**src/rtl/regfile_wb_arbiter_pkg.sv**
```systemverilog
// Shared constants and grant encoding for the register-file writeback arbiter.
// Imported by the arbiter core and the top-level write/scoreboard stage.
package regfile_wb_arbiter_pkg;

    localparam int DATA_W   = 32;
    localparam int ADDR_W   = 5;
    localparam int NUM_REGS = 32;

    localparam logic [ADDR_W-1:0] REG_ZERO = '0;

    typedef enum logic {
        GNT_A = 1'b0,
        GNT_B = 1'b1
    } gnt_e;

endpackage

```
**src/rtl/regfile_wb_arbiter_rr_arb2.sv**
```systemverilog
// Two-requester round-robin arbiter: a lone request always wins,
// a conflict goes to the side that did not win last time.
module rr_arb2
    import regfile_wb_arbiter_pkg::*;
(
    input  logic a_valid,
    input  logic b_valid,
    input  gnt_e last_gnt,
    output logic a_gnt,
    output logic b_gnt
);

    always_comb begin
        a_gnt = 1'b0;
        b_gnt = 1'b0;
        unique case (1'b1)
            (a_valid & b_valid): begin
                a_gnt = (last_gnt == GNT_B);
                b_gnt = (last_gnt == GNT_A);
            end
            (a_valid & ~b_valid): a_gnt = 1'b1;
            (~a_valid & b_valid): b_gnt = 1'b1;
            default: ;
        endcase
    end

endmodule

```
**src/rtl/regfile_wb_arbiter.sv**
```systemverilog
// Shares the register-file write port between ALU and load writeback,
// registers the winning write and tracks per-register pending reservations.
module regfile_wb_arbiter
    import regfile_wb_arbiter_pkg::*;
(
    input  logic              clk,
    input  logic              rst_n,
    input  logic              a_valid,
    input  logic [ADDR_W-1:0] a_addr,
    input  logic [DATA_W-1:0] a_data,
    output logic              a_ready,
    input  logic              b_valid,
    input  logic [ADDR_W-1:0] b_addr,
    input  logic [DATA_W-1:0] b_data,
    output logic              b_ready,
    input  logic              rsv_valid,
    input  logic [ADDR_W-1:0] rsv_addr,
    input  logic [ADDR_W-1:0] chk_addr0,
    input  logic [ADDR_W-1:0] chk_addr1,
    output logic              chk_busy0,
    output logic              chk_busy1,
    output logic              rf_we,
    output logic [ADDR_W-1:0] rf_waddr,
    output logic [DATA_W-1:0] rf_wdata
);

    gnt_e                last_gnt_q, last_gnt_d;
    logic                rf_we_q, rf_we_d;
    logic [ADDR_W-1:0]   rf_waddr_q, rf_waddr_d;
    logic [DATA_W-1:0]   rf_wdata_q, rf_wdata_d;
    logic [NUM_REGS-1:0] pending_q, pending_d;

    logic              a_gnt;
    logic              b_gnt;
    logic              xfer;
    logic [ADDR_W-1:0] sel_addr;
    logic [DATA_W-1:0] sel_data;

    rr_arb2 u_arb (
        .a_valid  (a_valid),
        .b_valid  (b_valid),
        .last_gnt (last_gnt_q),
        .a_gnt    (a_gnt),
        .b_gnt    (b_gnt)
    );

    assign a_ready = a_gnt;
    assign b_ready = b_gnt;

    always_comb begin
        xfer       = a_gnt | b_gnt;
        sel_addr   = a_gnt ? a_addr : b_addr;
        sel_data   = a_gnt ? a_data : b_data;
        last_gnt_d = last_gnt_q;
        rf_we_d    = 1'b0;
        rf_waddr_d = rf_waddr_q;
        rf_wdata_d = rf_wdata_q;
        pending_d  = pending_q;
        if (xfer) begin
            last_gnt_d          = a_gnt ? GNT_A : GNT_B;
            rf_we_d             = (sel_addr != REG_ZERO);
            rf_waddr_d          = sel_addr;
            rf_wdata_d          = sel_data;
            pending_d[sel_addr] = 1'b0;
        end
        // Applied after the clear so a new reservation beats the retiring write.
        if (rsv_valid && (rsv_addr != REG_ZERO)) begin
            pending_d[rsv_addr] = 1'b1;
        end
    end

    always_ff @(posedge clk or negedge rst_n) begin
        if (!rst_n) begin
            last_gnt_q <= GNT_B;
            rf_we_q    <= 1'b0;
            rf_waddr_q <= '0;
            rf_wdata_q <= '0;
            pending_q  <= '0;
        end else begin
            last_gnt_q <= last_gnt_d;
            rf_we_q    <= rf_we_d;
            rf_waddr_q <= rf_waddr_d;
            rf_wdata_q <= rf_wdata_d;
            pending_q  <= pending_d;
        end
    end

    assign rf_we     = rf_we_q;
    assign rf_waddr  = rf_waddr_q;
    assign rf_wdata  = rf_wdata_q;
    assign chk_busy0 = pending_q[chk_addr0];
    assign chk_busy1 = pending_q[chk_addr1];

endmodule

```
**config.mk**
```make
export PLATFORM = asap7
export DESIGN_NAME = regfile_wb_arbiter
export DESIGN_NICKNAME = d
export VERILOG_FILES = /design/src/rtl/regfile_wb_arbiter_pkg.sv /design/src/rtl/regfile_wb_arbiter_rr_arb2.sv /design/src/rtl/regfile_wb_arbiter.sv
export SDC_FILE = /design/constraint.sdc
export NUM_CORES = 1
export LEC_CHECK = 0
export BUFFER_PORTS_ARGS = -buffer_cell BUFx4_ASAP7_75t_R
export CORE_MARGIN = 1.5
export CORE_UTILIZATION = 49
export CORNER = TC
export CTS_CLUSTER_SIZE = 8
export DETAILED_ROUTE_END_ITERATION = 12
export PLACE_DENSITY = 0.79
export SETUP_SLACK_MARGIN = 40.0
export SYNTH_ARGS = -nofsm -noshare
export SYNTH_HDL_FRONTEND = slang
export SYNTH_SLANG_ARGS = --single-unit
```
**constraint.sdc**
```tcl
# times in ps, capacitances in fF
create_clock -name clk -period 240 [get_ports clk]
set_input_delay 48 -clock clk [delete_from_list [all_inputs] [get_ports clk]]
set_output_delay 48 -clock clk [all_outputs]
set_load 2 [all_outputs]
```
Word level (Yosys, flattened, before mapping)
Index checks and enable logic that the tools add are counted.

word-level totals
  input port bits = 94
  register bits after elaboration = 71
  output and inout bits = 42
  word-level logic and storage cells = 42

operators by class
  bitwise logic cells = 10
  mux-type cells = 16
  reduce and logical (&&, ||, !) cells = 5
  magnitude comparators = 6

operators by type and width
  kind                                                                count
  two-way mux 32 bit                                                  3
  AND 32 bit                                                          1
  NOT 32 bit                                                          1
  OR 32 bit                                                           1
  less-than comparator 5 x 6 -> 1 bit (second input constant)         4
  binary-select mux 1 bit (select 5 bit)                              2
  demux 1 bit (select 5 bit)                                          2
  greater-or-equal comparator 5 x 1 -> 1 bit (second input constant)  2
  nonzero test 5 bit                                                  2
  two-way mux 1 bit                                                   6
  two-way mux 5 bit                                                   1
  case mux 1 bit (2 select lines)                                     2
  AND 1 bit                                                           3
  logical AND 1 bit                                                   3
  NOT 1 bit                                                           3
  OR 1 bit                                                            1

Logic depth before layout (Yosys ltp)
Gate-level depths: netlist of the first run.

  word-level depth = 13
  mapped depth = 7
  mapped depth without buffers = 5

Hierarchy
Synthesis of the first run repeated with hierarchy kept, for this count alone.

second synthesis, totals
  cells, all modules = 506
  area total of the unflattened synthesis = 64.604 um^2

by module, submodules not included
  module              sequential area each (um^2)  area each (um^2)  cells an instance  instances
  regfile_wb_arbiter  26.915                       64.327            503                1
  rr_arb2             0.000                        0.277             3                  1

Worst setup path after synthesis of the first run
Ideal clock, no wire load.

  kind = register to register
  start point = register last_gnt_q
  end point = register pending_q[16]
  library setup time = 26.6 ps
  cell stages (with the launch flop) = 6
  data arrival time = 247.2 ps
  slack = -33.8 ps
  path buffers = 0
  data required time = 213.4 ps
  path through = DFFASRHQNx1 NAND2x1 AO211x2 AOI211x1 AO21x1 OAI21x1

on the way
  cells in the longest elaborated chain, start to end = 11
  elaborated cells on any way between the ends = 15
  classes of those cells = 2 x order compare; 7 x mux; 5 x bitwise; 1 x reduce/logical

RTL lines
  what                                                                                                                            line                              RTL
  start, declared                                                                                                                 regfile_wb_arbiter.sv:27          gnt_e last_gnt_q, last_gnt_d;
  start signal, assigned                                                                                                          regfile_wb_arbiter.sv:80          last_gnt_q <= last_gnt_d;
  case mux 1 bit (2 select lines)                                                                                                 regfile_wb_arbiter_rr_arb2.sv:16  unique case (1'b1)
  two-way mux 5 bit                                                                                                               regfile_wb_arbiter.sv:52          sel_addr = a_gnt ? a_addr : b_addr;
  less-than comparator 5 x 6 -> 1 bit (implied by the code) / greater-or-equal comparator 5 x 1 -> 1 bit (equally long branches)  regfile_wb_arbiter.sv:64          pending_d[sel_addr] = 1'b0;
  logical AND 1 bit (implied by the code)                                                                                         regfile_wb_arbiter.sv:64
  two-way mux 1 bit (implied by the code)                                                                                         regfile_wb_arbiter.sv:64
  demux 1 bit (select 5 bit)                                                                                                      regfile_wb_arbiter.sv:64
  NOT 32 bit (no source line)                                                                                                     -
  AND 32 bit (no source line)                                                                                                     -
  two-way mux 32 bit *                                                                                                            regfile_wb_arbiter.sv:59          if (xfer) begin
  OR 32 bit (no source line)                                                                                                      -
  two-way mux 32 bit *                                                                                                            regfile_wb_arbiter.sv:67          if (rsv_valid && (rsv_addr != REG_ZERO)) begin
  net pending_d[16]                                                                                                               regfile_wb_arbiter.sv:31          logic [NUM_REGS-1:0] pending_q, pending_d;
  end signal, assigned                                                                                                            regfile_wb_arbiter.sv:84          pending_q <= pending_d;
  end, declared                                                                                                                   regfile_wb_arbiter.sv:31

The timed path passes the listed nets; every way through them passes the cells marked *.
A chain may end at the register's enable or synchronous reset.

Final worst setup path of the first run
  start point = register pending_q[10]
  end point = output port chk_busy0

on the way
  cells in the longest elaborated chain, start to end = 2

RTL lines
  what                                     line                      RTL
  binary-select mux 1 bit (select 5 bit)   regfile_wb_arbiter.sv:91  assign chk_busy0 = pending_q[chk_addr0];
  two-way mux 1 bit (implied by the code)  regfile_wb_arbiter.sv:91
  end, declared                            regfile_wb_arbiter.sv:20  output logic chk_busy0,

No other way between the ends. The select of a mux whose other input is x is not followed.

==> qor.csv, run 1 <==
metric;value;unit
post-synthesis sequential area ratio;0.423;
Synth area leaders;DFFASRHQNx1, AO21x1, AO32x1;
VDD IR max;0.00501;V
worst path cell trace;NAND2x1 > OA211x2 > OR3x1 > AO33x2 > OR3x1 > BUFx4f;
post-DP HPWL;1380;um
failing checks;negative setup slack;
CP most frequent cell;OR3x1;
fin crit period;353;ps
post-synthesis simple-gate area fraction;0.157;
syn avg cell area;0.134;um^2
HP Class;in -> reg;
Synth Flop Type;DFFASRHQNx1;
CP max FO;3;
final hold slack;9.79;ps
number of diodes;0;
GRT overflow;0;
synth unique cells;34;
Slew Viols, Final;0;
Post-Synthesis Cell Area;63.6;um^2
CTS Buffer Depth;2;
WL M3;967;um
xor and xnor area share after synthesis;0;
Power Density;14000;nW/um^2
die area;207;um^2
Layout Nets;834;
CP Data Required Time;192;ps
synthesis-stage register bit count;71;
clock skew;3.40;ps
worst skew pair latency;62;ps
Static Leakage;70.7;nW
H-tree Lvls;3;
CTS tree;built;
Total Wirelength;1900;um
number of max-cap violations;0;
slowest CP cell;DFFASRHQNx1;
WP data arrival;305;ps
Worst-Margin Slew;123;ps
Rows;41;
drt wl/cell;2.30;um
count leader, synth;INVx1;
f_max;2.83;GHz
slowest stage delay, CP;73;ps
Worst R2R Setup Slack;-39;ps
M2 Wirelength;562;um
Final Setup Violations;56;
fill count;591;
height of the die;14.4;um
final worst slack;-113;ps
Commonest cells post-synth;INVx1, DFFASRHQNx1, AO21x1;
Compound-Gate Fraction of Synth Area;0.327;
Max-Slew Margin vs Limit;0.615;
GRT Resource Usage Total;0.102;
ys async rst share;1.00;
Yosys warnings;1;
first-pass GRT wire length;2770;um
register clock-pin slew on the reported worst setup and hold paths;24;ps
Adder-Cell Fraction of Synth Area;0;
FF+latch area;26.9;um^2
M4 wire len;293;um
Final ANT Viol Nets;0;
GPL Wtd Cong;0.581;
vias in the first global route;5502;
startpoint types;flop;
Place WS;-80.1;ps
unrepaired setup endpoints after global routing;yes;
core area;126;um^2
via count;5843;
area of the multi-input gates;31.2;um^2
DR vias/cell;7.07;
largest net degree at the start of global routing;45;
clock root buffer;BUFx4;
ratio of cells with drive above 1 in the final layout;0.394;
fin crit share;1.47;
DRT iter0 DRCs;169;
largest family of logic cells by synthesized area;compound AO/OA/AOI/OAI gates;
io pins;136;
Syn Inst Count;474;
clk sinks;71;
Detailed Routing Iterations Pass 1;4;
top cell type's share of synthesized area;0.423;
Total Power;0.00129;W
initial core utilization;0.507;
post-synth top area cell;DFFASRHQNx1;
die width;14.4;um
# DRC;0;
outcome;finished, violations left;
area grow syn2layout;45.2;%
Port Buffers;135;
Final Hold Fails;0;
TritonCTS Buffers;9;
WS Path Type;reg -> out;
crit path capture type;output port;
==> metal layers <==
metal / GRT usage / vias to the layer above / part of all wire
M6: 0 / 0 / 0
M5: 0.0329 / 0 / 0.039
M3: 0.209 / 526 / 0.51
M4: 0.0606 / 71 / 0.15
M1: - / 2156 / -
M2: 0.199 / 3090 / 0.30
M7: 0 / - / 0
==> what timing repair did <==
action / in CTS / in global routing
setup buffers: 9 / 7
pin swaps: 50 / 25
gates resized for setup: 73 / 22
gates cloned: 3 / 3
hold buffers: 1 / 0
endpoints found under the hold margin: 1 / 0
endpoints found under the setup margin: 112 / 112
==> report_power, final <==
group          leakage, nW  switching [W]  internal (W)  total, W
sequential            12.6      0.0000677      0.000415  0.000483
clock                 2.29       0.000128      0.000123  0.000252
combinational         55.8       0.000246      0.000309  0.000555
==> worst max-delay path, delay by kind of cell, from the launching register on <==
kind,cells,cell delay [ps]
simple gates,3,72
compound gates,2,77
flops,1,73
buf+inv,1,20
==> cells in the final DEF (no fill, tap or decap), types with 4 or more instances in the layout <==
master,netlist,final
AND3x1,12,11
AND4x1,5,5
AO21x1,64,64
AO32x1,35,35
AOI211x1,5,5
AOI21x1,17,17
AOI22x1,5,5
BUFx12f,1,4
BUFx3,2,47
BUFx4,1,102
BUFx4f,3,39
BUFx6f,0,28
DFFASRHQNx1,71,71
INVx1,78,75
NAND2x1,43,41
NOR2x1,6,6
OA211x2,34,34
OAI21x1,14,14
OR3x1,27,26
OR4x2,4,4
TIEHIx1,1,71
==> final timing paths <==
check                                        startpoint                        to  cells after the start
worst min register to register   pending_q[0]$_DFF_PN0_    pending_q[0]$_DFF_PN0_                      2
worst max register to register   last_gnt_q$_DFFE_PN1P_   pending_q[14]$_DFF_PN0_                      8
max in group asynchronous                         rst_n   pending_q[27]$_DFF_PN0_                      3
min in group asynchronous                         rst_n  rf_wdata[27]$_DFFE_PN0P_                      2
worst max-delay path            pending_q[10]$_DFF_PN0_                 chk_busy0                      6
worst min-delay path                         b_data[10]  rf_wdata[10]$_DFFE_PN0P_                      2
==> through the flow <==
| stage | instance area [um^2] | std cells | TNS [ps] | util |
|---|---|---|---|---|
| final | 92.3 | 826 | -1511 | 0.735 |
| after floorplan | 67.0 | 544 | -447 | - |
| after global placement | 85.8 | 788 | -1085 | 0.684 |
| after detailed placement | 85.8 | 788 | -1303 | 0.684 |
| after global routing | 92.3 | 826 | -1898 | 0.735 |
| after CTS | 90.6 | 816 | -1121 | 0.721 |
==> logic make-up (layout without fill, tap and decap cells) <==
group / after synthesis / after routing
flops: 71 / 71
simple gates: 108 / 109
other cells: 1 / 71
buf+inv: 107 / 306
compound gates: 187 / 187
==> cell type report <==
cell class,instances,share of cell area
tie,71,0.0336
clock inverter,3,0.00316
timing repair buffer,213,0.254
multi-input combinational,296,0.338
tap,82,0.0259
inverter,78,0.0378
clock buffer,12,0.0163
sequential,71,0.292
==> sequential cells by signal, indices dropped and copies added, names as in the netlist <==
signal,flops
rf_we,1
pending_q,32
rf_wdata,32
last_gnt_q,1
rf_waddr,5
Power figures use the tool's default switching activity.
==> run 2: changes to the inputs <==
--- a/config.mk
+++ b/config.mk
@@ -5,13 +5,13 @@
 export SDC_FILE = /design/constraint.sdc
 export NUM_CORES = 1
 export LEC_CHECK = 0
-export BUFFER_PORTS_ARGS = -buffer_cell BUFx4_ASAP7_75t_R
 export CORE_MARGIN = 1.5
-export CORE_UTILIZATION = 49
+export CORE_UTILIZATION = 55
 export CORNER = TC
 export CTS_CLUSTER_SIZE = 8
 export DETAILED_ROUTE_END_ITERATION = 12
-export PLACE_DENSITY = 0.79
+export DONT_BUFFER_PORTS = 1
+export PLACE_DENSITY = 0.76
 export SETUP_SLACK_MARGIN = 40.0
 export SYNTH_ARGS = -nofsm -noshare
 export SYNTH_HDL_FRONTEND = slang
==> qor.csv, run 2 (synthesized netlist as in run 1, its figures left out) <==
metric;value;unit;change
CTS tree;built;;
Layout Nets;734;;-12%
core area;113;um^2;-10%
CP max FO;3;;unchanged
Detailed Routing Iterations Pass 1;4;;unchanged
worst skew pair latency;62;ps;about the same
Port Buffers;0;;-100%
Static Leakage;54.4;nW;-23%
unrepaired setup endpoints after global routing;yes;;
CP Data Required Time;192;ps;about the same
height of the die;13.8;um;-4.4%
Max-Slew Margin vs Limit;0.463;;-0.152
post-route cell area;79.7;um^2;-14%
Final Hold Fails;5;;+5
clk sinks;71;;unchanged
H-tree Lvls;3;;unchanged
HP Class;in -> async;;
initial core utilization;0.565;;+0.0582
Worst-Margin Slew;172;ps;+48.6 ps
first-pass GRT wire length;2570;um;-7.0%
slowest CP cell;DFFASRHQNx1;;
via count;5403;;-7.5%
DRT iter0 DRCs;162;;-4.1%
final worst slack;-93.3;ps;+20.2 ps
most common cell after layout, fill and taps aside;INVx1;;
fin crit period;333;ps;-20.2 ps
WS Path Type;reg -> out;;
die width;13.8;um;-4.4%
Cells after DPL;634;;-20%
clock root buffer;BUFx4;;
TritonCTS Buffers;9;;unchanged
drt wl/cell;2.36;um;+2.7%
CTS Buffer Depth;2;;unchanged
Total Power;0.00117;W;-9.3%
Slew Viols, Final;0;;unchanged
clock skew;3.30;ps;-0.104 ps
number of diodes;0;;unchanged
R2R Path Start;last_gnt_q$_DFFE_PN1P_;;
Final ANT Viol Nets;0;;unchanged
f_max;3.00;GHz;+6.1%
fill count;523;;-12%
crit path from;pending_q[3]$_DFF_PN0_;;
Placed Area;70.4;um^2;-18%
outcome;finished, violations left;;
Non-Filler Instances;722;;-13%
GRT overflow;0;;unchanged
WP data arrival;285;ps;-20 ps
final hold slack;-1.51;ps;-11.3 ps
GPL Wtd Cong;0.576;;-0.93%
failing checks;negative hold slack, negative setup slack;;
Final Setup Violations;66;;+18%
Rows;39;;-4.9%
GRT Resource Usage Total;0.104;;+0.00147
die area;189;um^2;-8.7%
setup_tns;-2320;ps;-809 ps
startpoint types;flop;;
vias in the first global route;4990;;-9.3%
io pins;136;;unchanged
number of max-cap violations;0;;unchanged
worst path cell trace;NAND2x1 > OA211x2 > OR3x1 > AO33x2 > OR3x1;;
DR vias/cell;7.48;;+5.8%
slowest stage delay, CP;71;ps;-2 ps
VDD IR max;0.00655;V;+31%
ratio of cells with drive above 1 in the final layout;0.298;;-0.0957
post-DP HPWL;1200;um;-14%
crit path capture type;output port;;
Worst R2R Setup Slack;-49;ps;-10 ps
register clock-pin slew on the reported worst setup and hold paths;23;ps;about the same
CP most frequent cell;OR3x1;;
fin util;0.707;;-0.0277
# DRC;0;;unchanged
fin crit share;1.39;;-0.0841
largest net degree at the start of global routing;72;;+60%
Total Wirelength;1700;um;-10%
Power Density;14700;nW/um^2;+5.1%
area grow syn2layout;25.3;%;
commonest non-fill, non-tap cells in the layout;INVx1, DFFASRHQNx1, TIEHIx1, AO21x1, BUFx2;;
## run 2: cell types whose count changed in the layout (fill, tap and decap cells not counted), moves of 2 or more
cell / previous run / this run
BUFx4: 102 / 9
INVx4: 1 / 3
BUFx6f: 28 / 17
BUFx8: 1 / 4
BUFx2: 2 / 50
BUFx4f: 39 / 0
BUFx3: 47 / 41
BUFx10: 2 / 0
## run 2: worst paths after layout
check,end,depth (start not counted)
worst max-delay path,chk_busy0,5
worst min-delay path,rf_waddr[1]$_DFFE_PN0P_,2
worst max register to register,rf_we$_DFF_PN0_,9
worst min register to register,pending_q[0]$_DFF_PN0_,2
max in group asynchronous,last_gnt_q$_DFFE_PN1P_,2
min in group clk,rf_wdata[25]$_DFFE_PN0P_,2
## run 2: cell type report
| cell class | count | area (um^2) | share of cell area |
|---|---|---|---|
| multi-input combinational | 296 | 31.1 | 0.390 |
| tap | 78 | 2.27 | 0.0286 |
| clock buffer | 13 | 1.52 | 0.0190 |
| timing repair buffer | 113 | 11.1 | 0.140 |
| clock inverter | 2 | 0.175 | 0.00220 |
| tie | 71 | 3.11 | 0.0390 |
| inverter | 78 | 3.48 | 0.0437 |
| sequential | 71 | 26.9 | 0.338 |
## run 2: through the flow
stage,hold slack [ps],worst slack [ps]
global placement,28.5,-24.2
floorplan,21.3,-21.8
global route,-1.78,-100
finish,-1.51,-93.3
detailed placement,28.2,-29.1
CTS,1.69,-94.3
## run 2: worst max-delay path, delay by kind of cell, from the launching register on
kind	cells	cell delay, ps
flip-flops	1	71
AND/OR/NAND/NOR	3	77
AO/OA/AOI/OAI	2	74
## run 2: routing by layer
metal / wire [um] / share of wire / global-route usage / vias to the layer above
M1: - / - / - / 1956
M2: 497 / 0.29 / 0.204 / 2824
M3: 845 / 0.50 / 0.213 / 536
M4: 277 / 0.16 / 0.0583 / 85
M5: 82 / 0.048 / 0.0331 / 2
M6: 0 / 0 / 0 / 0
M7: 0 / 0 / 0 / -
## run 2: timing repair
item / CTS / global route
gates cloned: 2 / 2
setup endpoints to repair: 76 / 76
endpoints found under the hold margin: 112 / 6
setup buffers: 13 / 6
hold buffers: 44 / 6
pin swaps: 43 / 39
## run 2: power by group
part           internal, W  leakage [nW]  switching (W)  total (W)
clock network     0.000117          2.06       0.000121   0.000238
registers         0.000415          12.6      0.0000626   0.000478
logic             0.000246          39.7       0.000208   0.000454
total             0.000778          54.4       0.000392    0.00117
==> run 3: changes to the inputs <==
--- a/config.mk
+++ b/config.mk
@@ -13,6 +13,7 @@
 export DONT_BUFFER_PORTS = 1
 export PLACE_DENSITY = 0.76
 export SETUP_SLACK_MARGIN = 40.0
+export SKIP_LAST_GASP = 1
 export SYNTH_ARGS = -nofsm -noshare
 export SYNTH_HDL_FRONTEND = slang
 export SYNTH_SLANG_ARGS = --single-unit
==> qor.csv, run 3 (synthesized netlist as in run 1, its figures left out) <==
metric;value;unit;change
drt wl/cell;2.31;um;-2.0%
core area;113;um^2;unchanged
first-pass GRT wire length;2570;um;about the same
register clock-pin slew on the reported worst setup and hold paths;22;ps;about the same
Place WS;-29.1;ps;unchanged
CP most frequent cell;OR3x1;;
CTS tree;built;;
f_max;3.00;GHz;about the same
startpoint types;flop;;
setup_tns;-1981;ps;+339 ps
clk sinks;71;;unchanged
height of the die;13.8;um;unchanged
slowest CP cell;DFFASRHQNx1;;
Worst-Margin Slew;126;ps;-46.2 ps
number of diodes;0;;unchanged
ratio of cells with drive above 1 in the final layout;0.296;;-0.00219
crit path buf inv count;0;;unchanged
clock root buffer;BUFx4;;
Static Leakage;53.0;nW;-2.5%
Final Setup Violations;66;;unchanged
worst path cell trace;NAND2x1 > OA211x2 > OR3x1 > AO33x2 > OR3x1;;
CP max FO;3;;unchanged
# DRC;0;;unchanged
FF+latch area;26.9;um^2;unchanged
DRT iter0 DRCs;138;;-15%
WL M3;816;um;-3.4%
VDD IR max;0.00667;V;+1.9%
Layout Nets;732;;-0.27%
TritonCTS Buffers;9;;unchanged
clock skew;3.25;ps;-0.0525 ps
Crit Reg-Reg Endpoint;pending_q[20]$_DFF_PN0_;;
vias in the first global route;4983;;-0.14%
Port Buffers;0;;unchanged
Total Wirelength;1670;um;-2.3%
WP data arrival;286;ps;about the same
via count;5368;;-0.65%
commonest non-fill, non-tap cells in the layout;INVx1, DFFASRHQNx1, TIEHIx1, AO21x1, BUFx2;;
die area;189;um^2;unchanged
R2R Path Start;last_gnt_q$_DFFE_PN1P_;;
largest net degree at the start of global routing;72;;unchanged
failing checks;negative setup slack;;
DR vias/cell;7.46;;-0.37%
initial core utilization;0.565;;unchanged
area grow syn2layout;24.1;%;
Max-Slew Margin vs Limit;0.608;;+0.144
GPL Wtd Cong;0.576;;unchanged
Power Density;14700;nW/um^2;+0.23%
outcome;finished, violations left;;
final worst slack;-93.6;ps;-0.286 ps
crit-path leading delay family;simple AND/OR/NAND/NOR gates;;
fin crit share;1.39;;about the same
area of the multi-input gates;31.1;um^2;unchanged
most common cell after layout, fill and taps aside;INVx1;;
H-tree Lvls;3;;unchanged
Detailed Routing Iterations Pass 1;4;;unchanged
HP Class;in -> async;;
Worst R2R Setup Slack;-48;ps;about the same
crit path from;pending_q[3]$_DFF_PN0_;;
fill count;537;;+2.7%
slowest stage delay, CP;70;ps;about the same
Final ANT Viol Nets;0;;unchanged
unrepaired setup endpoints after global routing;yes;;
M4 wire len;281;um;+1.4%
CP Data Required Time;192;ps;about the same
Slew Viols, Final;0;;unchanged
die width;13.8;um;unchanged
Rows;39;;unchanged
io pins;136;;unchanged
fin crit period;334;ps;+0.286 ps
GRT overflow;0;;unchanged
number of max-cap violations;0;;unchanged
Final Hold Fails;0;;-5
crit path capture type;output port;;
WS Path Type;reg -> out;;
worst skew pair latency;62;ps;about the same
CTS Buffer Depth;2;;unchanged
M2 Wirelength;481;um;-3.2%
GRT Resource Usage Total;0.104;;about the same
Worst R2R Path Depth;10;;+1
post-DP HPWL;1200;um;unchanged
==> run 3: cell types whose count changed in the layout (fill, tap and decap cells not counted), sizes merged <==
cell,before,now
BUF,126,124
==> run 3: worst register-to-register path, delay by kind of cell (launching register included) <==
kind / cells / stage delay, ps
AOI/OAI and AO/OA: 4 / 92
buffers and inverters: 5 / 86
DFF: 1 / 72
and+or+nand+nor: 1 / 22
==> run 3: per-stage QoR <==
step	hold slack, ps	utilization	cells	power, W	area, um^2
final	3.20	0.701	720	0.00116	78.9
after global routing	0.126	0.701	720	0.00120	78.9
after CTS	1.69	0.690	708	0.00115	77.6
after floorplan	21.3	-	544	0.000792	67.0
after global placement	28.5	0.626	634	0.000867	70.4
after detailed placement	28.2	0.626	634	0.000874	70.4
==> run 3: where the power goes <==
part           switching [W]  total, W  internal (W)
registers          0.0000623  0.000477      0.000415
clock network       0.000120  0.000236      0.000117
logic               0.000206  0.000447      0.000241
==> run 3: routing by layer <==
layer  vias up  part of all wire  global-route usage
M7           -                 0                   0
M6           0                 0                   0
M5           2             0.052              0.0345
M4          80              0.17              0.0583
M3         536              0.49               0.211
M2        2798              0.29               0.204
M1        1952                 -                   -
==> run 3: worst max path at each step <==
stage	slack [ps]	cells past startpoint	end
2_1_floorplan	-22	5	pending_q[16]$_DFF_PN0_
3_3_place_gp	-24	6	rf_we$_DFF_PN0_
3_5_place_dp	-29	6	rf_we$_DFF_PN0_
4_1_cts	-94	5	chk_busy0
5_1_grt	-101	5	chk_busy0
6_report	-94	5	chk_busy0
==> run 3: cell type report <==
cell class | count | area share
clock buffer | 13 | 0.0192
tie | 71 | 0.0394
multi-input combinational | 296 | 0.394
timing repair buffer | 111 | 0.131
inverter | 78 | 0.0442
tap | 78 | 0.0288
clock inverter | 2 | 0.00222
sequential | 71 | 0.341
==> run 3: repair_timing <==
item                       CTS  global route
cloned                       2             0
hold endpoints to repair   112             6
pin swaps                   41            24
hold buffers                44             6
setup endpoints to repair   76            76
setup buffers               13             6
